This run uses the ASAP7 PDK with modified .lib files. The gates' delay, capacitance and power values were changed, so the results differ from those of the original ASAP7. The other PDK files (.lef, .gds, wire RC) are unchanged.

`config.mk`:
```
export PLATFORM = asap7
export DESIGN_NAME = pc_sequencer
export DESIGN_NICKNAME = d
export VERILOG_FILES = /design/src/rtl/pc_sequencer.sv
export SDC_FILE = /design/constraint.sdc
export NUM_CORES = 1
export LEC_CHECK = 0
export BUFFER_PORTS_ARGS = -buffer_cell BUFx2_ASAP7_75t_R
export CELL_PAD_IN_SITES_DETAIL_PLACEMENT = 0
export CELL_PAD_IN_SITES_GLOBAL_PLACEMENT = 1
export CORE_UTILIZATION = 34
export CORNER = WC
export DETAILED_ROUTE_END_ITERATION = 10
export GPL_ROUTABILITY_DRIVEN = 0
export MAX_ROUTING_LAYER = M5
export PLACE_DENSITY = 0.84
export SLEW_MARGIN = 10
export SYNTH_ARGS = -nofsm -noshare
export SYNTH_HDL_FRONTEND = slang
export SYNTH_SLANG_ARGS = --single-unit
export WC_NLDM_LIB_FILES = /design/modified/asap7sc7p5t_AO_RVT_SS_nldm_211120.lib /design/modified/asap7sc7p5t_INVBUF_RVT_SS_nldm_220122.lib /design/modified/asap7sc7p5t_OA_RVT_SS_nldm_211120.lib /design/modified/asap7sc7p5t_SIMPLE_RVT_SS_nldm_211120.lib /design/modified/asap7sc7p5t_SEQ_RVT_SS_nldm_220123.lib
```
`constraint.sdc`:
```
# times in ps, capacitances in fF
create_clock -name clk -period 490 [get_ports clk]
set_clock_uncertainty 20 [all_clocks]
set_input_delay 98 -clock clk [delete_from_list [all_inputs] [get_ports clk]]
set_output_delay 98 -clock clk [all_outputs]
set_load 3 [all_outputs]
```
`src/rtl/pc_sequencer.sv`:
```
// pc_sequencer: multicycle next-PC sequencer for the fetch datapath.
// Accepts one PC-update request per instruction from the main control FSM
// and drives the PC-source mux select plus the PC/EPC write enables.
// Exceptions run a vector fetch: EPC is written, the handler address is read
// from memory at VEC_BASE+code, and after MEM_LAT cycles PC is loaded from it.
//
// Parameters:
//   MEM_LAT   cycles from vec_rd to vector data valid at mux input 4 (1..7)
//   VEC_BASE  byte address of the vector for exception code 0
//
// Ports:
//   clk          in   single clock, rising edge
//   reset        in   synchronous, active-high
//   req_valid    in   request present
//   req_ready    out  request can be accepted (IDLE only)
//   req_kind     in   0 NEXT, 1 BRANCH, 2 JUMP, 3 JR, 4 EXC, 5 ERET, 6/7 illegal
//   branch_cond  in   branch outcome, sampled at accept
//   exc_code     in   exception cause, sampled at accept (3 maps to 0)
//   pc_source    out  mux select: 001 PC+4, 000 branch, 010 jump,
//                     100 memory vector, 101 EPC/register
//   pc_write     out  one-cycle PC load strobe
//   epc_write    out  one-cycle EPC load strobe
//   vec_rd       out  one-cycle vector read strobe
//   vec_addr     out  vector byte address, held after the read
//   done         out  one-cycle completion pulse
//   busy         out  high in every state except IDLE
//
// Configuration macro:
//   PCSEQ_ERET_EN  defined: ERET selects 101 and writes PC like JR.
//                  undefined: ERET is illegal and takes the EXC path, code 0.
module pc_sequencer #(
  parameter int          MEM_LAT  = 2,
  parameter logic [31:0] VEC_BASE = 32'd253
) (
  input  logic        clk,
  input  logic        reset,
  input  logic        req_valid,
  output logic        req_ready,
  input  logic [2:0]  req_kind,
  input  logic        branch_cond,
  input  logic [1:0]  exc_code,
  output logic [2:0]  pc_source,
  output logic        pc_write,
  output logic        epc_write,
  output logic        vec_rd,
  output logic [31:0] vec_addr,
  output logic        done,
  output logic        busy
);

  typedef enum logic [1:0] {
    S_IDLE     = 2'd0,
    S_ISSUE    = 2'd1,
    S_VEC_WAIT = 2'd2,
    S_VEC_LOAD = 2'd3
  } state_t;

  localparam logic [2:0] PCS_PC4 = 3'b001;
  localparam logic [2:0] PCS_BR  = 3'b000;
  localparam logic [2:0] PCS_JMP = 3'b010;
  localparam logic [2:0] PCS_VEC = 3'b100;
  localparam logic [2:0] PCS_EPC = 3'b101;

  localparam logic [2:0] K_NEXT   = 3'd0;
  localparam logic [2:0] K_BRANCH = 3'd1;
  localparam logic [2:0] K_JUMP   = 3'd2;
  localparam logic [2:0] K_JR     = 3'd3;
  localparam logic [2:0] K_EXC    = 3'd4;
  localparam logic [2:0] K_ERET   = 3'd5;

  localparam logic [2:0]  LAT_M1  = 3'(MEM_LAT - 1);
  localparam logic [32:0] VEC_TOP = {1'b0, VEC_BASE} + 33'd3;

  if (MEM_LAT < 1 || MEM_LAT > 7) begin : g_lat_chk
    $error("pc_sequencer: MEM_LAT must be in 1..7");
  end
  if (VEC_TOP[32]) begin : g_base_chk
    $error("pc_sequencer: VEC_BASE+3 wraps 32 bits");
  end

  state_t      r_state, w_state_nxt;
  logic [2:0]  r_cnt, w_cnt_nxt;
  logic [2:0]  r_pc_source, w_pc_source_nxt;
  logic        r_pc_write, w_pc_write_nxt;
  logic        r_epc_write, w_epc_write_nxt;
  logic        r_vec_rd, w_vec_rd_nxt;
  logic [31:0] r_vec_addr, w_vec_addr_nxt;
  logic        r_done, w_done_nxt;
  logic        r_busy;
  logic        r_req_ready;
  logic        w_accept;
  logic        w_is_exc;
  logic [1:0]  w_code;

  assign w_accept = req_valid && r_req_ready && (r_state == S_IDLE);

  // Outputs are computed for the state being entered, so each registered
  // strobe lines up with the cycle spent in that state.
  always_comb begin
    w_state_nxt     = r_state;
    w_cnt_nxt       = r_cnt;
    w_pc_source_nxt = r_pc_source;
    w_pc_write_nxt  = 1'b0;
    w_epc_write_nxt = 1'b0;
    w_vec_rd_nxt    = 1'b0;
    w_vec_addr_nxt  = r_vec_addr;
    w_done_nxt      = 1'b0;
    w_is_exc        = 1'b0;
    w_code          = 2'd0;

    case (r_state)
      S_IDLE: begin
        if (w_accept) begin
          // Anything not decoded as a simple kind falls through to EXC.
          w_is_exc = 1'b1;
          case (req_kind)
            K_NEXT: begin
              w_is_exc        = 1'b0;
              w_pc_source_nxt = PCS_PC4;
              w_pc_write_nxt  = 1'b1;
            end
            K_BRANCH: begin
              w_is_exc        = 1'b0;
              w_pc_source_nxt = branch_cond ? PCS_BR : PCS_PC4;
              w_pc_write_nxt  = branch_cond;
            end
            K_JUMP: begin
              w_is_exc        = 1'b0;
              w_pc_source_nxt = PCS_JMP;
              w_pc_write_nxt  = 1'b1;
            end
            K_JR: begin
              w_is_exc        = 1'b0;
              w_pc_source_nxt = PCS_EPC;
              w_pc_write_nxt  = 1'b1;
            end
`ifdef PCSEQ_ERET_EN
            K_ERET: begin
              w_is_exc        = 1'b0;
              w_pc_source_nxt = PCS_EPC;
              w_pc_write_nxt  = 1'b1;
            end
`endif
            default: ;
          endcase

          if (w_is_exc) begin
            // Only a genuine EXC carries a cause; reserved code 3 and all
            // illegal kinds use vector 0.
            if (req_kind == K_EXC && exc_code != 2'd3) w_code = exc_code;
            w_state_nxt     = S_ISSUE;
            w_epc_write_nxt = 1'b1;
            w_vec_rd_nxt    = 1'b1;
            w_vec_addr_nxt  = VEC_BASE + {30'd0, w_code};
            w_cnt_nxt       = LAT_M1;
          end else begin
            w_done_nxt = 1'b1;
          end
        end
      end
      S_ISSUE: begin
        w_state_nxt = (LAT_M1 == 3'd0) ? S_VEC_LOAD : S_VEC_WAIT;
      end
      S_VEC_WAIT: begin
        // Counter value 1 here means it reaches 0 on this edge.
        w_cnt_nxt = r_cnt - 3'd1;
        if (r_cnt <= 3'd1) w_state_nxt = S_VEC_LOAD;
      end
      S_VEC_LOAD: begin
        w_state_nxt = S_IDLE;
      end
      default: w_state_nxt = S_IDLE;
    endcase

    if (r_state != S_VEC_LOAD && w_state_nxt == S_VEC_LOAD) begin
      w_pc_source_nxt = PCS_VEC;
      w_pc_write_nxt  = 1'b1;
      w_done_nxt      = 1'b1;
    end
  end

  always_ff @(posedge clk) begin
    if (reset) begin
      r_state     <= S_IDLE;
      r_cnt       <= 3'd0;
      r_pc_source <= PCS_PC4;
      r_pc_write  <= 1'b0;
      r_epc_write <= 1'b0;
      r_vec_rd    <= 1'b0;
      r_vec_addr  <= 32'd0;
      r_done      <= 1'b0;
      r_busy      <= 1'b0;
      r_req_ready <= 1'b1;
    end else begin
      r_state     <= w_state_nxt;
      r_cnt       <= w_cnt_nxt;
      r_pc_source <= w_pc_source_nxt;
      r_pc_write  <= w_pc_write_nxt;
      r_epc_write <= w_epc_write_nxt;
      r_vec_rd    <= w_vec_rd_nxt;
      r_vec_addr  <= w_vec_addr_nxt;
      r_done      <= w_done_nxt;
      r_busy      <= (w_state_nxt != S_IDLE);
      r_req_ready <= (w_state_nxt == S_IDLE);
    end
  end

  assign req_ready = r_req_ready;
  assign pc_source = r_pc_source;
  assign pc_write  = r_pc_write;
  assign epc_write = r_epc_write;
  assign vec_rd    = r_vec_rd;
  assign vec_addr  = r_vec_addr;
  assign done      = r_done;
  assign busy      = r_busy;

endmodule

```
`asap7_excerpts/config.mk`:
```
# From asap7/config.mk (excerpt)
# The design's config.mk overrides what is set with ?=.
export DONT_USE_CELLS          = *x1p*_ASAP7* *xp*_ASAP7*
export DONT_USE_CELLS          += SDF* ICG*
export IO_PLACER_H             ?= M4
export IO_PLACER_V             ?= M5
export PLACE_DENSITY ?= 0.60
export MIN_ROUTING_LAYER       ?= M2
export MIN_CLK_ROUTING_LAYER   ?= M4
export MAX_ROUTING_LAYER       ?= M7
```
`asap7_excerpts/tech.lef`:
```
# From asap7/lef/asap7_tech_1x_201209.lef (excerpt)
LAYER M2
  TYPE ROUTING ;
  DIRECTION HORIZONTAL ;
  WIDTH 0.018 ;
  PITCH 0.045 0.036 ;
END M2
LAYER M3
  TYPE ROUTING ;
  DIRECTION VERTICAL ;
  PITCH 0.036 ;
  WIDTH 0.018 ;
END M3
LAYER M4
  TYPE ROUTING ;
  DIRECTION HORIZONTAL ;
  PITCH 0.048 ;
  WIDTH 0.024 ;
END M4
LAYER M5
  TYPE ROUTING ;
  DIRECTION VERTICAL ;
  PITCH 0.048 ;
  WIDTH 0.024 ;
END M5
LAYER M6
  TYPE ROUTING ;
  DIRECTION HORIZONTAL ;
  PITCH 0.064 ;
  WIDTH 0.032 ;
END M6
LAYER M7
  TYPE ROUTING ;
  DIRECTION VERTICAL ;
  PITCH 0.064 ;
  WIDTH 0.032 ;
  TYPE ROUTING ;
  DIRECTION VERTICAL ;
END M7
# From asap7/lef/asap7sc7p5t_28_R_1x_220121a.lef (excerpt)
SITE asap7sc7p5t
  CLASS CORE ;
  SIZE 0.054 BY 0.270 ;
END asap7sc7p5t
```
`asap7_excerpts/setRC.tcl`:
```
# From asap7/setRC.tcl (excerpt)
# kohm/um and fF/um, for estimates until the routed wires are extracted.
set_layer_rc -layer M2 -resistance 4.62311E-02 -capacitance 1.84542E-01
set_layer_rc -layer M3 -resistance 3.63251E-02 -capacitance 1.53955E-01
set_layer_rc -layer M4 -resistance 2.03083E-02 -capacitance 1.89434E-01
set_layer_rc -layer M5 -resistance 1.93005E-02 -capacitance 1.71593E-01
set_layer_rc -layer M6 -resistance 1.18619E-02 -capacitance 1.76146E-01
set_layer_rc -layer M7 -resistance 1.25311E-02 -capacitance 1.47030E-01
set_wire_rc -signal -resistance 3.23151E-02 -capacitance 1.73323E-01
set_wire_rc -clock -resistance 5.13971E-02 -capacitance 1.44549E-01
```
`asap7_excerpts/modified/cells.lib`:
```
/* Modified .lib (not the original ASAP7 values) */
/* Excerpt of the modified library that the flow read. It holds, for a selection of cell families,
   the type with the most total area after synthesis of the first run. It also covers part of the
   worst setup path after synthesis of the first run. Some of that path's arcs have their delay
   table, with only the index points near the path's slews and loads. The other tables are samples,
   cut to their first index points. All files have the units and conditions of the first. Everything
   else is left out. */
/* /design/modified/asap7sc7p5t_AO_RVT_SS_nldm_211120.lib (modified) */
library (asap7sc7p5t_AO_RVT_SS_nldm_211120) {
  delay_model : table_lookup;
  capacitive_load_unit (1,ff);
  leakage_power_unit : "1pW";
  time_unit : "1ps";
  voltage_unit : "1V";
  nom_voltage : 0.63;
  lu_table_template (delay_template_7x7_x1) {
    variable_1 : input_net_transition;
    variable_2 : total_output_net_capacitance;
  }
  cell (AOI21x1_ASAP7_75t_R) {
    area : 0.11664;
    leakage_power () {
      value : 1609.81;
    }
    pin (Y) {
      direction : output;
      function : "(!A1 * !B) + (!A2 * !B)";
      timing () {
        related_pin : "A2";
        timing_sense : negative_unate;
        timing_type : combinational;
        cell_rise (delay_template_7x7_x1) {
          index_1 ("10, 20, 40");
          index_2 ("0.36, 0.72");
          values ( \
            "14.0466, 16.4167", \
            "16.5882, 19.0103", \
            "20.1609, 23.0705" \
          );
        }
      }
    }
    pin (A1) {
      direction : input;
      capacitance : 1.34858;
      rise_capacitance : 1.33726;
      fall_capacitance : 1.34858;
    }
    pin (A2) {
      direction : input;
      capacitance : 1.15981;
      rise_capacitance : 1.15981;
      fall_capacitance : 1.15686;
    }
    pin (B) {
      direction : input;
      capacitance : 1.39692;
      rise_capacitance : 1.39692;
      fall_capacitance : 1.39415;
    }
  }
}
/* /design/modified/asap7sc7p5t_INVBUF_RVT_SS_nldm_220122.lib (modified) */
library (asap7sc7p5t_INVBUF_RVT_SS_nldm_211120) {
  lu_table_template (delay_template_7x7_x1) {
    variable_1 : input_net_transition;
    variable_2 : total_output_net_capacitance;
  }
  power_lut_template (power_template_7x7_x1) {
    variable_1 : input_transition_time;
    variable_2 : total_output_net_capacitance;
  }
  cell (BUFx12f_ASAP7_75t_R) {
    area : 0.26244;
    pin (Y) {
      direction : output;
      function : "A";
      timing () {
        related_pin : "A";
        timing_sense : positive_unate;
        timing_type : combinational;
        cell_rise (delay_template_7x7_x1) {
          index_1 ("40, 80");
          index_2 ("5.76, 11.52, 23.04");
          values ( \
            "26.36, 29.5194, 35.0526", \
            "33.6904, 36.9439, 42.6387" \
          );
        }
      }
    }
    pin (A) {
      direction : input;
      capacitance : 1.97997;
      rise_capacitance : 1.97997;
      fall_capacitance : 1.97909;
    }
  }
  cell (BUFx2_ASAP7_75t_R) {
    area : 0.0729;
    leakage_power () {
      value : 1395.57;
    }
    pin (Y) {
      direction : output;
      function : "A";
      internal_power () {
        related_pin : "A";
        rise_power (power_template_7x7_x1) {
          index_1 ("5, 10");
          index_2 ("1.44, 2.88, 5.76");
          values ( \
            "0.168429, 0.1761, 0.182104", \
            "0.1661, 0.173515, 0.179582" \
          );
        }
      }
    }
    pin (A) {
      direction : input;
      capacitance : 0.460915;
      rise_capacitance : 0.460915;
      fall_capacitance : 0.460801;
    }
  }
  cell (BUFx6f_ASAP7_75t_R) {
    area : 0.1458;
    pin (Y) {
      direction : output;
      function : "A";
      timing () {
        related_pin : "A";
        timing_sense : positive_unate;
        timing_type : combinational;
        cell_fall (delay_template_7x7_x1) {
          index_1 ("20, 40");
          index_2 ("5.76, 11.52");
          values ( \
            "25.754, 30.2705", \
            "31.277, 35.7698" \
          );
        }
      }
    }
    pin (A) {
      direction : input;
      capacitance : 1.01851;
      rise_capacitance : 1.01851;
      fall_capacitance : 1.0174;
    }
  }
  cell (INVx1_ASAP7_75t_R) {
    area : 0.04374;
    leakage_power () {
      value : 544.512;
    }
    pin (Y) {
      direction : output;
      function : "!A";
      timing () {
        related_pin : "A";
        timing_sense : negative_unate;
        timing_type : combinational;
        cell_rise (delay_template_7x7_x1) {
          index_1 ("5, 10, 20");
          index_2 ("0.72, 1.44");
          values ( \
            "7.45202, 10.9675", \
            "8.77913, 12.3188", \
            "11.4075, 15.0216" \
          );
        }
      }
      internal_power () {
        related_pin : "A";
        rise_power (power_template_7x7_x1) {
          index_1 ("5, 10");
          index_2 ("0.72, 1.44, 2.88");
          values ( \
            "0.116972, 0.118777, 0.120061", \
            "0.113628, 0.116202, 0.117715" \
          );
        }
      }
    }
    pin (A) {
      direction : input;
      capacitance : 0.64243;
      rise_capacitance : 0.64243;
      fall_capacitance : 0.641704;
    }
  }
}
/* /design/modified/asap7sc7p5t_OA_RVT_SS_nldm_211120.lib (modified) */
library (asap7sc7p5t_OA_RVT_SS_nldm_211120) {
  lu_table_template (delay_template_7x7_x1) {
    variable_1 : input_net_transition;
    variable_2 : total_output_net_capacitance;
  }
  cell (OA21x2_ASAP7_75t_R) {
    area : 0.10206;
    leakage_power () {
      value : 2620.46;
    }
    pin (Y) {
      direction : output;
      function : "(A1 * B) + (A2 * B)";
      timing () {
        related_pin : "A1";
        timing_sense : positive_unate;
        timing_type : combinational;
        cell_rise (delay_template_7x7_x1) {
          index_1 ("5, 10");
          index_2 ("1.44, 2.88, 5.76");
          values ( \
            "35.0289, 41.7594, 53.5069", \
            "36.8049, 43.5448, 55.296" \
          );
        }
      }
    }
    pin (A1) {
      direction : input;
      capacitance : 0.625866;
      rise_capacitance : 0.620164;
      fall_capacitance : 0.625866;
    }
    pin (A2) {
      direction : input;
      capacitance : 0.662367;
      rise_capacitance : 0.662367;
      fall_capacitance : 0.661417;
    }
    pin (B) {
      direction : input;
      capacitance : 0.648562;
      rise_capacitance : 0.648562;
      fall_capacitance : 0.641167;
    }
  }
}
/* /design/modified/asap7sc7p5t_SIMPLE_RVT_SS_nldm_211120.lib (modified) */
library (asap7sc7p5t_SIMPLE_RVT_SS_nldm_211120) {
  lu_table_template (delay_template_7x7_x1) {
    variable_1 : input_net_transition;
    variable_2 : total_output_net_capacitance;
  }
  cell (AND2x2_ASAP7_75t_R) {
    area : 0.08748;
    leakage_power () {
      value : 2552.06;
    }
    pin (Y) {
      direction : output;
      function : "(A * B)";
      timing () {
        related_pin : "A";
        timing_sense : positive_unate;
        timing_type : combinational;
        cell_rise (delay_template_7x7_x1) {
          index_1 ("5, 10, 20");
          index_2 ("1.44, 2.88, 5.76");
          values ( \
            "17.2823, 20.7476, 26.851", \
            "18.1532, 21.6168, 27.7244", \
            "19.7531, 23.2059, 29.3117" \
          );
        }
      }
    }
    pin (A) {
      direction : input;
      capacitance : 0.460921;
      rise_capacitance : 0.460921;
      fall_capacitance : 0.450269;
    }
    pin (B) {
      direction : input;
      capacitance : 0.5051;
      rise_capacitance : 0.504585;
      fall_capacitance : 0.5051;
    }
  }
  cell (NAND2x1_ASAP7_75t_R) {
    area : 0.08748;
    leakage_power () {
      value : 1254.48;
    }
    pin (Y) {
      direction : output;
      function : "(!A) + (!B)";
    }
    pin (A) {
      direction : input;
      capacitance : 1.23012;
      rise_capacitance : 1.23012;
      fall_capacitance : 1.18692;
    }
    pin (B) {
      direction : input;
      capacitance : 1.22951;
      rise_capacitance : 1.22939;
      fall_capacitance : 1.22951;
    }
  }
  cell (NAND2x2_ASAP7_75t_R) {
    area : 0.1458;
    pin (Y) {
      direction : output;
      function : "(!A) + (!B)";
      timing () {
        related_pin : "A";
        timing_sense : negative_unate;
        timing_type : combinational;
        cell_fall (delay_template_7x7_x1) {
          index_1 ("10, 20");
          index_2 ("1.44, 2.88, 5.76");
          values ( \
            "12.3965, 15.7693, 22.395", \
            "15.0728, 18.6728, 25.3271" \
          );
        }
      }
    }
    pin (A) {
      direction : input;
      capacitance : 2.38232;
      rise_capacitance : 2.38232;
      fall_capacitance : 2.30134;
    }
    pin (B) {
      direction : input;
      capacitance : 2.54156;
      rise_capacitance : 2.54156;
      fall_capacitance : 2.53849;
    }
  }
  cell (NOR2x1_ASAP7_75t_R) {
    area : 0.08748;
    leakage_power () {
      value : 797.993;
    }
    pin (Y) {
      direction : output;
      function : "(!A * !B)";
      timing () {
        related_pin : "A";
        timing_sense : negative_unate;
        timing_type : combinational;
        cell_rise (delay_template_7x7_x1) {
          index_1 ("5, 10");
          index_2 ("0.72, 1.44, 2.88");
          values ( \
            "15.6181, 20.8262, 31.1287", \
            "17.446, 22.6928, 33.0376" \
          );
        }
      }
    }
    pin (A) {
      direction : input;
      capacitance : 0.968411;
      rise_capacitance : 0.940485;
      fall_capacitance : 0.968411;
    }
    pin (B) {
      direction : input;
      capacitance : 0.984324;
      rise_capacitance : 0.984324;
      fall_capacitance : 0.982549;
    }
  }
  cell (OR4x1_ASAP7_75t_R) {
    area : 0.10206;
    pin (Y) {
      direction : output;
      function : "(A) + (B) + (C) + (D)";
      timing () {
        related_pin : "D";
        timing_sense : positive_unate;
        timing_type : combinational;
        cell_fall (delay_template_7x7_x1) {
          index_1 ("5, 10, 20");
          index_2 ("0.72, 1.44, 2.88");
          values ( \
            "63.708, 70.7597, 82.1091", \
            "64.8593, 71.9262, 83.2362", \
            "66.8696, 73.9456, 85.2522" \
          );
        }
      }
    }
    pin (A) {
      direction : input;
      capacitance : 0.504129;
      rise_capacitance : 0.504129;
      fall_capacitance : 0.501565;
    }
    pin (B) {
      direction : input;
      capacitance : 0.463991;
      rise_capacitance : 0.458168;
      fall_capacitance : 0.463991;
    }
    pin (C) {
      direction : input;
      capacitance : 0.460326;
      rise_capacitance : 0.453132;
      fall_capacitance : 0.460326;
    }
    pin (D) {
      direction : input;
      capacitance : 0.477701;
      rise_capacitance : 0.468915;
      fall_capacitance : 0.477701;
    }
  }
  cell (OR5x1_ASAP7_75t_R) {
    area : 0.11664;
    leakage_power () {
      value : 846.77;
    }
    pin (Y) {
      direction : output;
      function : "(A) + (B) + (C) + (D) + (E)";
      timing () {
        related_pin : "D";
        timing_sense : positive_unate;
        timing_type : combinational;
        cell_fall (delay_template_7x7_x1) {
          index_1 ("10, 20");
          index_2 ("0.72, 1.44");
          values ( \
            "79.1508, 87.088", \
            "81.336, 89.2714" \
          );
        }
      }
    }
    pin (A) {
      direction : input;
      capacitance : 0.439583;
      rise_capacitance : 0.439583;
      fall_capacitance : 0.437688;
    }
    pin (B) {
      direction : input;
      capacitance : 0.395612;
      rise_capacitance : 0.389938;
      fall_capacitance : 0.395612;
    }
    pin (C) {
      direction : input;
      capacitance : 0.394207;
      rise_capacitance : 0.386819;
      fall_capacitance : 0.394207;
    }
    pin (D) {
      direction : input;
      capacitance : 0.395371;
      rise_capacitance : 0.38667;
      fall_capacitance : 0.395371;
    }
    pin (E) {
      direction : input;
      capacitance : 0.42922;
      rise_capacitance : 0.419618;
      fall_capacitance : 0.42922;
    }
  }
  cell (TIELOx1_ASAP7_75t_R) {
    area : 0.04374;
    leakage_power () {
      value : 2.10933;
    }
    pin (L) {
      direction : output;
      function : "0";
    }
  }
  cell (XNOR2x2_ASAP7_75t_R) {
    area : 0.16038;
    leakage_power () {
      value : 1902.38;
    }
    pin (Y) {
      direction : output;
      function : "(A * B) + (!A * !B)";
      timing () {
        related_pin : "A";
        timing_sense : positive_unate;
        timing_type : combinational;
        when : "B";
        cell_rise (delay_template_7x7_x1) {
          index_1 ("5, 10");
          index_2 ("1.44, 2.88, 5.76");
          values ( \
            "26.103, 30.9203, 39.2438", \
            "27.1863, 32.0053, 40.3296" \
          );
        }
      }
    }
    pin (A) {
      direction : input;
      capacitance : 0.947301;
      rise_capacitance : 0.946446;
      fall_capacitance : 0.947301;
    }
    pin (B) {
      direction : input;
      capacitance : 0.901731;
      rise_capacitance : 0.901731;
      fall_capacitance : 0.81233;
    }
  }
}
/* /design/modified/asap7sc7p5t_SEQ_RVT_SS_nldm_220123.lib (modified) */
library (asap7sc7p5t_SEQ_RVT_SS_nldm_220123) {
  lu_table_template (delay_template_7x7) {
    variable_1 : input_net_transition;
    variable_2 : total_output_net_capacitance;
  }
  power_lut_template (passive_power_template_7x1) {
    variable_1 : input_transition_time;
  }
  cell (DFFHQNx1_ASAP7_75t_R) {
    area : 0.2916;
    leakage_power () {
      value : 2896.38;
    }
    pin (QN) {
      direction : output;
      function : "IQN";
      timing () {
        related_pin : "CLK";
        timing_sense : non_unate;
        timing_type : rising_edge;
        cell_rise (delay_template_7x7) {
          index_1 ("5, 10");
          index_2 ("1.44, 2.88");
          values ( \
            "76.5347, 89.0468", \
            "78.3365, 90.8545" \
          );
        }
      }
    }
    pin (CLK) {
      direction : input;
      capacitance : 0.446638;
      rise_capacitance : 0.446567;
      fall_capacitance : 0.446638;
      internal_power () {
        when : "(!D * !QN)";
        fall_power (passive_power_template_7x1) {
          index_1 ("5, 10");
          values ( \
            "0.370068, 0.368343" \
          );
        }
      }
    }
    pin (D) {
      direction : input;
      capacitance : 0.524726;
      rise_capacitance : 0.524726;
      fall_capacitance : 0.518657;
    }
    ff (IQN,IQNN) {
      clocked_on : "CLK";
      next_state : "!D";
    }
  }
}
```
Results with the modified .lib:
## Word-level counts from Yosys, hierarchy flattened

Cells that the tools add are included.

- Flip-flop bits (word level): 45
- Bits in latches: 0
- RAM bits: 0
- ROM bits: 0
- Input port bits: 9
- Word-level logic and storage cells: 76
- Memories kept: 0

- Add/sub/neg operators: 2
- Multipliers: 0
- Div/mod/pow operators: 0
- $lt $le $gt $ge: 1
- Equal/unequal tests: 12
- Shifts and indexed selects: 0
- Mux-type cells: 28
- Bitwise operators: 2
- Reductions and logical operators: 21

Operator list:

| operator | number |
|---|---|
| $mux W3 | 5 |
| $mux W2 | 7 |
| $mux W1 | 12 |
| $pmux W3 S4 | 1 |
| $reduce_and A3 Y1 | 4 |
| $add A8 B2 Y9 const A | 1 |
| $pmux W2 S4 | 1 |
| $reduce_bool A2 Y1 | 4 |
| $eq A2 B2 Y1 const B | 3 |
| $eq A3 B2 Y1 const B | 2 |
| $ne A2 B2 Y1 const B | 3 |
| $pmux W3 S2 | 1 |
| $reduce_or A3 Y1 | 2 |
| $reduce_bool A5 Y1 | 1 |
| $logic_and A1 B1 Y1 | 4 |
| $logic_not A2 Y1 | 2 |
| $reduce_bool A4 Y1 | 1 |
| $reduce_or A4 Y1 | 1 |
| $eq A3 B1 Y1 const B | 1 |
| $eq A3 B3 Y1 const B | 1 |
| $le A3 B1 Y1 const B | 1 |
| $logic_not A3 Y1 | 1 |
| $sub A3 B1 Y3 const B | 1 |
| $eq A2 B1 Y1 const B | 1 |
| 4 further kinds | 5 |

## Logic depth before layout (Yosys ltp)

Gate-level depths: netlist of the first run.

- Depth after elaboration: 12
- Mapped depth: 6
- Gate-level depth less buffers: 4

## Least setup slack after synthesis of the first run

OpenSTA, ideal clock, no wires.

- Kind: register to register
- Start point: register r_state[0]
- End point: register r_vec_addr[1], in the netlist vec_addr[1]
- Setup time: 30.0 ps
- Arrival: 323.2 ps
- Required time: 440.0 ps
- Setup slack: 116.8 ps
- Stages on the path, launching flop included: 7
- Buffers on the path: 2
- Clock period less this slack: 373.2 ps
- Cells stage by stage: DFFHQNx1 > BUFx12f > NAND2x2 > OR4x1 > BUFx6f > OR5x1 > AOI21x1

- Longest elaborated chain between the ends: 3

RTL lines:

| item | RTL line | RTL |
|---|---|---|
| start, declared | 81 | `state_t r_state, w_state_nxt;` |
| start signal, assigned | 195 | `r_state <= w_state_nxt;` |
| $logic_not A2 Y1 * | 95, 111 |  |
| $logic_and A1 B1 Y1 | 95 | `assign w_accept = req_valid && r_req_ready && (r_state == S_IDLE);` |
| $reduce_and A3 Y1 (no line) * | -- |  |
| end signal, assigned | 201 | `r_vec_addr <= w_vec_addr_nxt;` |
| end, declared | 87 | `logic [31:0] r_vec_addr, w_vec_addr_nxt;` |

Mark *: on every way between the ends. The rest lies on a longest branch, timed or not.
A chain may end at the register's enable or synchronous reset.

## Final worst setup path of the first run

Ends and elaborated chain as after synthesis.

## Use of the excerpt's cells after synthesis of the first run

Cells by type:

| cell type | number | area of all instances (um2) |
|---|---|---|
| DFFHQNx1 | 16 | 4.666 |
| BUFx2 | 30 | 2.187 |
| INVx1 | 21 | 0.919 |
| AOI21x1 | 5 | 0.583 |
| XNOR2x2 | 3 | 0.481 |
| AND2x2 | 5 | 0.437 |
| OA21x2 | 4 | 0.408 |
| NOR2x1 | 4 | 0.350 |
| BUFx12f | 1 | 0.262 |
| NAND2x1 | 3 | 0.262 |
| OR5x1 | 2 | 0.233 |
| OR4x1 | 2 | 0.204 |
| BUFx6f | 1 | 0.146 |
| NAND2x2 | 1 | 0.146 |
| TIELOx1 | 1 | 0.044 |
| other types (10) | 17 | 1.720 |
| total | 116 | 13.049 |

## Worst setup path after synthesis of the first run, arc by arc

OpenSTA, ideal clock, no wires.

- Kind: register to register
- Clock arrival at the launching flip-flop: 0.0 ps

Arc by arc:

| cell type | timing arc | edges | input slew (ps) | load (fF) | cell delay (ps) | arrival at the output (ps) |
|---|---|---|---|---|---|---|
| DFFHQNx1 | CLK to QN | rise to rise | 0.0 | 1.98 | 79.4 | 79.4 |
| BUFx12f | A to Y | rise to rise | 46.5 | 6.61 | 28.0 | 107.4 |
| NAND2x2 | A to Y | rise to fall | 12.9 | 0.95 | 12.0 | 119.5 |
| OR4x1 | D to Y | fall to fall | 10.2 | 1.02 | 67.8 | 187.3 |
| BUFx6f | A to Y | fall to fall | 28.7 | 8.08 | 30.0 | 217.2 |
| OR5x1 | D to Y | fall to fall | 16.8 | 1.16 | 85.5 | 302.7 |
| AOI21x1 | A2 to Y | fall to rise | 34.8 | 0.52 | 20.5 | 323.2 |

- Arrival: 323.2 ps
- Required time: 440.0 ps
- Setup slack: 116.8 ps

Results with the modified .lib:
==> impl_metrics.ini, run 1 <==
[synth]
synthTopCellsByArea = DFFHQNx1, BUFx2, INVx1, AOI21x1, XNOR2x2
synthArstFlopShare = 0
synth_cells = 116
ys_types = 25
ys.warnings.count = 1
netlist_top_cells_count = BUFx2, INVx1, DFFHQNx1
synthesis.area_per_instance_um2 = 0.1125
synthFlopType = DFFHQNx1
synth-seq-area-share = 0.3575
ys_ff_latch = 16
syn_area_um2 = 13.05
synth_top_area_share = 0.3575
synth_largest_area_cell = DFFHQNx1
yosysMostFrequentCell = BUFx2

[timing]
rsz0062_at_grt = no
clock.fmax_mhz = 2669
setup-tns-final_ps = 0
finalSetupViolations = 0
hold_violations = 0
setup_ws_ps = 115.4
fin_hold_ws_ps = 59.53
worst_pin_slew_ps = 120.2
slew_headroom = 0.6242
min_period_ps = 374.6
finalCritPeriodShare = 0.7645
slew_viol_final = 0

[detailed_routing]
post-route-drc-count = 0
ant_nets = 0
viasPerCell = 4.955
firstDrtPassIters = 3
vias = 887
wl_per_cell_um = 1.291
wirelength_um = 231
drtIter0Drc = 31

[global_route]
grt_max_degree = 10
track_usage = 0.05686
overflow = 0
grt_pass1_vias = 855
grt_pass1_wl_um = 372

[setup_path]
cp_max_fo = 8
r2r-end = vec_addr[1]
end_kind = flop
arrival_ps = 386
reg2reg_depth = 4
start_kind = flop
r2r_slack_ps = 115
worstPathRequired_ps = 501
path_class = reg2reg
critPathMaxStageDelay_ps = 129
crit_slowest_cell = DFFHQNx1
path_cells = NAND2x2, OR4x1, OR5x1, AOI21x1
timing.rr.start = r_state[0]

[clock_tree]
htreeDepth = 1
cts.clk_slew.worst_paths_ps = 33
clkLatencyLatePin_ps = 49
cts_tree = built
numCtsBuffers = 3
clock_sinks = 16
clk_path_buf_depth = 2
cts_hold_buf = 0
cts_resized = 0
clockRootBuffer = BUFx2
cts_setup_buffers = 0

[placement]
post-place-ws_ps = 116.1
hpwlAfterDp_um = 192.1
io_buffers = 25

[pwr]
p_switching_uw = 28.48
combinationalPowerShare = 0.389
power.share.switching = 0.3612
design_power_total_uw = 78.83
leakage_uw = 0.1444
seqPwrFrac = 0.423
clkPwrFrac = 0.189
vdd_drop_max_mv = 0.9330
p_int_uw = 50.21
p_per_area_nw_per_um2 = 5332

[job]
maxCapViolCount = 0

[floorplanning]
dieArea_um2 = 67.16
start_util = 0.3569
die_x_um = 8.195
coreArea_um2 = 36.57
fp-row-count = 22
die_y_um = 8.195
io_pins = 50

[finish]
area_growth_pct = 13.30
nets = 146
layout-drive-gt1-share = 0.3481
num_antenna_cells = 0

[outcome]
status = completed

[min_path]
holdPathEnd = vec_addr[1]
min_from = reset
hold_path_depth = 2
min-delay-path-class = in2reg
per-stage QoR:
| stage | cells | utilization | cell area, um^2 |
|---|---|---|---|
| global placement | 176 | 0.3983 | 14.57 |
| detailed placement | 176 | 0.3983 | 14.57 |
| floorplan | 139 | - | 14.06 |
| finish | 179 | 0.4043 | 14.78 |
| CTS | 179 | 0.4043 | 14.78 |
| global route | 179 | 0.4043 | 14.78 |
power groups by stage:
| stage | combinational (uW) | sequential [uW] | clock, uW |
|---|---|---|---|
| 2_1_floorplan | 29.9 | 33.5 | 0 |
| 3_3_place_gp | 30.4 | 34.2 | 0 |
| 3_5_place_dp | 30.5 | 34.3 | 0 |
| 4_1_cts | 30.7 | 33.3 | 15.0 |
| 5_1_grt | 32.0 | 33.6 | 16.0 |
| 6_report | 30.6 | 33.3 | 14.9 |
flip-flops by register name (all words and copies together), names as in the netlist:
signal,cells
busy,1
done,1
pc_source,3
pc_write,1
r_cnt,3
r_state,2
req_ready,1
vec_addr,3
vec_rd,1
cell usage in the layout (no fill, tap or decap), drive strengths merged:
master	Yosys	final
AND3	2	2
AO32	1	1
OR5	2	2
AND2	5	5
XNOR2	3	3
AND4	1	1
AND5	1	1
AOI21	5	5
NOR2	4	4
OA21	4	4
TIELO	1	24
NAND2	4	4
BUF	33	29
OR4	3	3
OR3	2	2
AO21	5	5
OA211	2	2
AO33	1	1
DFFHQN	16	16
INV	21	21
kinds of logic (layout without fill, tap and decap cells):
kind of cell | after synthesis | count (layout) | share of synthesized area
compound gates | 18 | 18 | 0.1475
xor+xnor | 3 | 3 | 0.03687
buf+inv | 54 | 50 | 0.2760
flops | 16 | 16 | 0.3575
other cells | 1 | 24 | 0.003352
simple gates | 24 | 24 | 0.1788
critical path, delay by kind of cell (launching register included):
| family | cells | cell delay [ps] |
|---|---|---|
| simple gates | 3 | 186 |
| flops | 1 | 129 |
| compound gates | 1 | 21 |
routing by layer:
| metal | vias to the layer above | GRT usage | routed length, um |
|---|---|---|---|
| M5 | 0 | 0.01869 | 14 |
| M2 | 428 | 0.08679 | 81 |
| M1 | 353 | - | - |
| M4 | 25 | 0.02948 | 34 |
| M6 | 0 | - | 0 |
| M7 | - | - | 0 |
| M3 | 81 | 0.08055 | 100 |
area by class of cell:
class,instances,area [um^2]
Multi-Input combinational cell,45,4.739
Tap cell,44,1.283
Fill cell,202,21.78
Sequential cell,16,4.666
Clock buffer,3,0.2187
Timing Repair Buffer,26,1.910
Inverter,21,0.9185
Tie cell,24,1.050
worst max path at each step:
stage | startpoint | depth (start not counted) | end | slack, ps
3_5_place_dp | r_state[0] | 4 | vec_addr[1] | 116
2_1_floorplan | r_state[0] | 6 | vec_addr[1] | 117
3_3_place_gp | r_state[0] | 4 | vec_addr[1] | 120
4_1_cts | r_state[0] | 4 | vec_addr[1] | 116
6_report | r_state[0] | 4 | vec_addr[1] | 115
5_1_grt | r_state[0] | 5 | vec_addr[0] | 107
Power figures use the tool's default switching activity.
==> run 2, diff against run 1 <==
==> constraint.sdc (replaced) <==
# times in ps, capacitances in fF
create_clock -name clk -period 350 [get_ports clk]
set_clock_uncertainty 20 [all_clocks]
set_input_delay 70 -clock clk [delete_from_list [all_inputs] [get_ports clk]]
set_output_delay 70 -clock clk [all_outputs]
set_load 3 [all_outputs]
Results with the modified .lib:
==> run 2 against run 1 <==
Register-to-register slack worse by 100 ps. Non-clock buffer count is 4 higher. Count of clock-buffer cells in the layout increased by 1. Highest routed layer unchanged. Sequential power rose by 36%. Clock power grew 79%. Worst hold slack got worse by 30 ps. Global-route usage grew 0.23 points. Sequential share of layout area shrank 0.97 points. First-iteration DRC count is 58% lower. Maximum frequency up 12%.
==> impl_metrics.ini, run 2 (synthesis gave the netlist of run 1 again) <==
[placement]
place_area_um2 = 14.92
hpwlAfterDp_um = 198
io_buffers = 25

[timing]
finalSetupViolations = 0
setup-tns-final_ps = 0
slew_viol_final = 0
min_period_ps = 334.7
rsz0062_at_grt = no
hold_violations = 0
slew_headroom = 0.7910
worst_pin_slew_ps = 66.87
finalCritPeriodShare = 0.9562
clock.fmax_mhz = 2988
fin_hold_ws_ps = 29.23

[pwr]
p_switching_uw = 41.06
vdd_drop_max_mv = 1.955
p_per_area_nw_per_um2 = 7757
seqPwrFrac = 0.384
clkPwrFrac = 0.225
power.share.switching = 0.3471
leakage_uw = 0.1516
combinationalPowerShare = 0.392
p_int_uw = 77.09

[job]
maxCapViolCount = 0

[clock_tree]
clockRootBuffer = BUFx2
cts_resized = 0
clock_sinks = 16
cts_tree = built
cts_setup_buffers = 0
clkLatencyLatePin_ps = 50
clk_path_buf_depth = 2
cts_hold_buf = 0
numCtsBuffers = 3
htreeDepth = 1
cts.clk_slew.worst_paths_ps = 35

[detailed_routing]
firstDrtPassIters = 2
wirelength_um = 236
drtIter0Drc = 13
ant_nets = 0
vias = 888
wl_per_cell_um = 1.283
post-route-drc-count = 0
viasPerCell = 4.826

[global_route]
grt_max_degree = 10
grt_pass1_vias = 901
track_usage = 0.05916
overflow = 0
grt_pass1_wl_um = 392

[setup_path]
timing.rr.start = r_state[0]
end_kind = flop
reg2reg_depth = 4
path_class = reg2reg
r2r_slack_ps = 15
cp_max_fo = 2
r2r-end = vec_addr[1]
worstPathRequired_ps = 362
start_kind = flop
arrival_ps = 347
critPathCapture = vec_addr[1]
crit_start = r_state[0]

[finish]
nets = 150
area_growth_pct = 16.87
layout_common_cells = BUFx2, TIELOx1, INVx1
num_antenna_cells = 0
nFillCells = 209
final_common_cell = BUFx2
layout-drive-gt1-share = 0.3714
finish.utilization = 0.4171
final_area_um2 = 15.25

[floorplanning]
io_pins = 50
coreArea_um2 = 36.57
die_x_um = 8.195
start_util = 0.3569
dieArea_um2 = 67.16
fp-row-count = 22
die_y_um = 8.195

[min_path]
min-delay-path-class = in2reg
min_from = reset

[outcome]
status = completed
run 2: cell type report:
type	instances	area (um^2)	area share
multi-input combinational	45	4.739	0.3107
tap	44	1.283	0.08413
timing repair buffer	30	2.260	0.1482
inverter	21	0.9185	0.06023
tie	24	1.050	0.06883
sequential	16	4.666	0.3059
clock buffer	4	0.3353	0.02199
run 2: metal layers:
metal / GRT usage / up-vias / wire, um
M5: 0.01804 / 0 / 13
M7: - / - / 0
M2: 0.09922 / 439 / 97
M1: - / 362 / -
M4: 0.02334 / 23 / 27
M3: 0.08294 / 64 / 98
M6: - / 0 / 0
run 2: power by group through the flow:
stage | Clock (uW) | Sequential [uW] | Combinational, uW
floorplan | 0 | 46.8 | 41.7
global placement | 0 | 46.7 | 46.1
detailed placement | 0 | 46.8 | 46.3
CTS | 27.2 | 45.4 | 46.5
global route | 28.6 | 45.7 | 48.5
finish | 26.6 | 45.4 | 46.3
run 2: how the worst min path moves through the flow:
stage	endpoint	slack, ps	depth (start not counted)
after floorplan	vec_addr[7]	60	1
after global placement	vec_addr[7]	64	1
after detailed placement	vec_addr[7]	63	1
after CTS	vec_addr[7]	28	2
after global routing	done	27	2
final	done	29	2
run 2: critical path: stages (launching register included):
cell and delay [ps]:
DFFHQNx1 101, NAND2x2 21, OR4x1 70, OR5x1 82, AOI21x1 22
run 2: per-stage QoR:
stage,power (uW),cells,setup slack [ps]
after floorplan,88.52,139,-13.40
after global placement,92.81,180,18.73
after detailed placement,93.14,180,14.85
after CTS,119.1,184,13.12
after global routing,122.8,184,5.867
final,118.3,184,15.33
==> run 3, diff against run 2 <==
--- a/config.mk
+++ b/config.mk
@@ -6,14 +6,13 @@
 export NUM_CORES = 1
 export LEC_CHECK = 0
 export BUFFER_PORTS_ARGS = -buffer_cell BUFx2_ASAP7_75t_R
-export CELL_PAD_IN_SITES_DETAIL_PLACEMENT = 0
-export CELL_PAD_IN_SITES_GLOBAL_PLACEMENT = 1
-export CORE_UTILIZATION = 34
+export CORE_UTILIZATION = 45
 export CORNER = WC
 export DETAILED_ROUTE_END_ITERATION = 10
 export GPL_ROUTABILITY_DRIVEN = 0
+export HOLD_SLACK_MARGIN = 2.0
 export MAX_ROUTING_LAYER = M5
-export PLACE_DENSITY = 0.84
+export PLACE_DENSITY = 0.78
 export SLEW_MARGIN = 10
 export SYNTH_ARGS = -nofsm -noshare
 export SYNTH_HDL_FRONTEND = slang
Results with the modified .lib:
==> run 3 against run 2 <==
Critical path depth increased by 1. Critical path type unchanged. Global-route usage increased by 0.61 points. Critical endpoint is now vec_addr[0]. Combinational power about the same. Core utilization increased by 13 points.
==> impl_metrics.ini, run 3 (synthesis gave the netlist of run 1 again) <==
[outcome]
status = completed

[finish]
multi_input_area_um2 = 4.739
fin_cells = 178
area_growth_pct = 15.53
nFillCells = 163
seqCellArea_um2 = 4.666
layout_common_cells = BUFx2, TIELOx1, INVx1
nets = 150
final_common_cell = BUFx2
num_antenna_cells = 0
layout-drive-gt1-share = 0.3714

[clock_tree]
htreeDepth = 1
cts_hold_buf = 0
clk_path_buf_depth = 2
cts_tree = built
cts_setup_buffers = 0
clkLatencyLatePin_ps = 51
clock_sinks = 16
numCtsBuffers = 3
clockRootBuffer = BUFx2
cts_resized = 0
cts.clk_slew.worst_paths_ps = 35

[global_route]
busiest_layer = M2
grt_pass1_vias = 896
grt_max_degree = 10
grt_pass1_wl_um = 342
grtUsagem3 = 0.09307
track_usage = 0.06530
m4_usage = 0.02474
grtUsagem2 = 0.09527
overflow = 0

[floorplanning]
dieArea_um2 = 54.52
die_x_um = 7.384
die_y_um = 7.384
coreArea_um2 = 27.43
start_util = 0.4758
io_pins = 50
fp-row-count = 19

[timing]
hold_violations = 0
finalCritPeriodShare = 0.9548
rsz0062_at_grt = no
clock.fmax_mhz = 2992
worst_pin_slew_ps = 68.54
finalSetupViolations = 0
slew_viol_final = 0
fin_hold_ws_ps = 29.38
slew_headroom = 0.7858
min_period_ps = 334.2

[pwr]
vdd_drop_max_mv = 3.756
leakage_uw = 0.1516
p_per_area_nw_per_um2 = 7856

[setup_path]
cp_max_fo = 8
crit_slowest_cell = DFFHQNx1
critPathMaxStageDelay_ps = 102
timing.rr.start = r_state[0]
path_class = reg2reg
worstPathRequired_ps = 365
crit_buf_inv = 1
crit_start = r_state[0]
crit_family = simple AND/OR/NAND/NOR gates
start_kind = flop
path_cells = NAND2x2, OR4x1, BUFx3, NAND2x1, OA211x2
arrival_ps = 349
end_kind = flop

[detailed_routing]
post-route-drc-count = 0
firstDrtPassIters = 4
ant_nets = 0
vias = 894
viasPerCell = 5.022
wirelength_um = 221
drtIter0Drc = 13
wl_per_cell_um = 1.242

[placement]
hpwlAfterDp_um = 191.7
io_buffers = 25
placed_cells = 174

[min_path]
min-delay-path-class = in2reg
min_from = reset

[job]
maxCapViolCount = 0
run 3: cell counts in the layout (fill, tap and decap cells not counted):
Identical to the previous run, type by type.
run 3: final cells by class:
class,count,share of cell area
flip-flops and latches,16,0.3095
repair buffers,30,0.1499
clock buffers,4,0.02224
inverters,21,0.06093
well taps,38,0.07350
tie cells,24,0.06963
multi-input cells,45,0.3143
run 3: worst register-to-register path, stage delays in order, from the launching register on:
cell and delay (ps):
DFFHQNx1 102, NAND2x2 21, OR4x1 70, BUFx3 37, NAND2x1 20, OA211x2 48
run 3: path summary, 6_finish.rpt:
kind / to / slack [ps] / cells past startpoint
worst max register to register: vec_addr[0] / 16 / 5
worst max-delay path: vec_addr[0] / 16 / 5
worst min-delay path: vec_addr[1] / 29 / 2
worst min register to register: vec_addr[7] / 66 / 1
run 3: routing by layer:
metal	wire, um	vias to the layer above
M5	22	0
M2	78	429
M1	-	362
M6	0	0
M4	27	32
M7	0	-
M3	93	71
run 3: stage by stage:
stage | cell area (um^2) | setup slack, ps | total power (uW) | setup TNS (ps) | utilization
3_5_place_dp | 14.74 | 15.84 | 92.97 | 0 | 0.5375
6_report | 15.08 | 15.82 | 118.4 | 0 | 0.5497
2_1_floorplan | 14.03 | -13.40 | 88.52 | -13.40 | -
4_1_cts | 15.08 | 16.71 | 118.8 | 0 | 0.5497
5_1_grt | 15.08 | 6.484 | 122.0 | 0 | 0.5497
3_3_place_gp | 14.74 | 18.72 | 92.61 | 0 | 0.5375
run 3: power breakdown:
| group | switching, uW | internal [uW] | total [uW] |
|---|---|---|---|
| clock network | 13.3 | 13.5 | 26.8 |
| logic | 24.6 | 21.5 | 46.2 |
| registers | 3.25 | 42.1 | 45.4 |
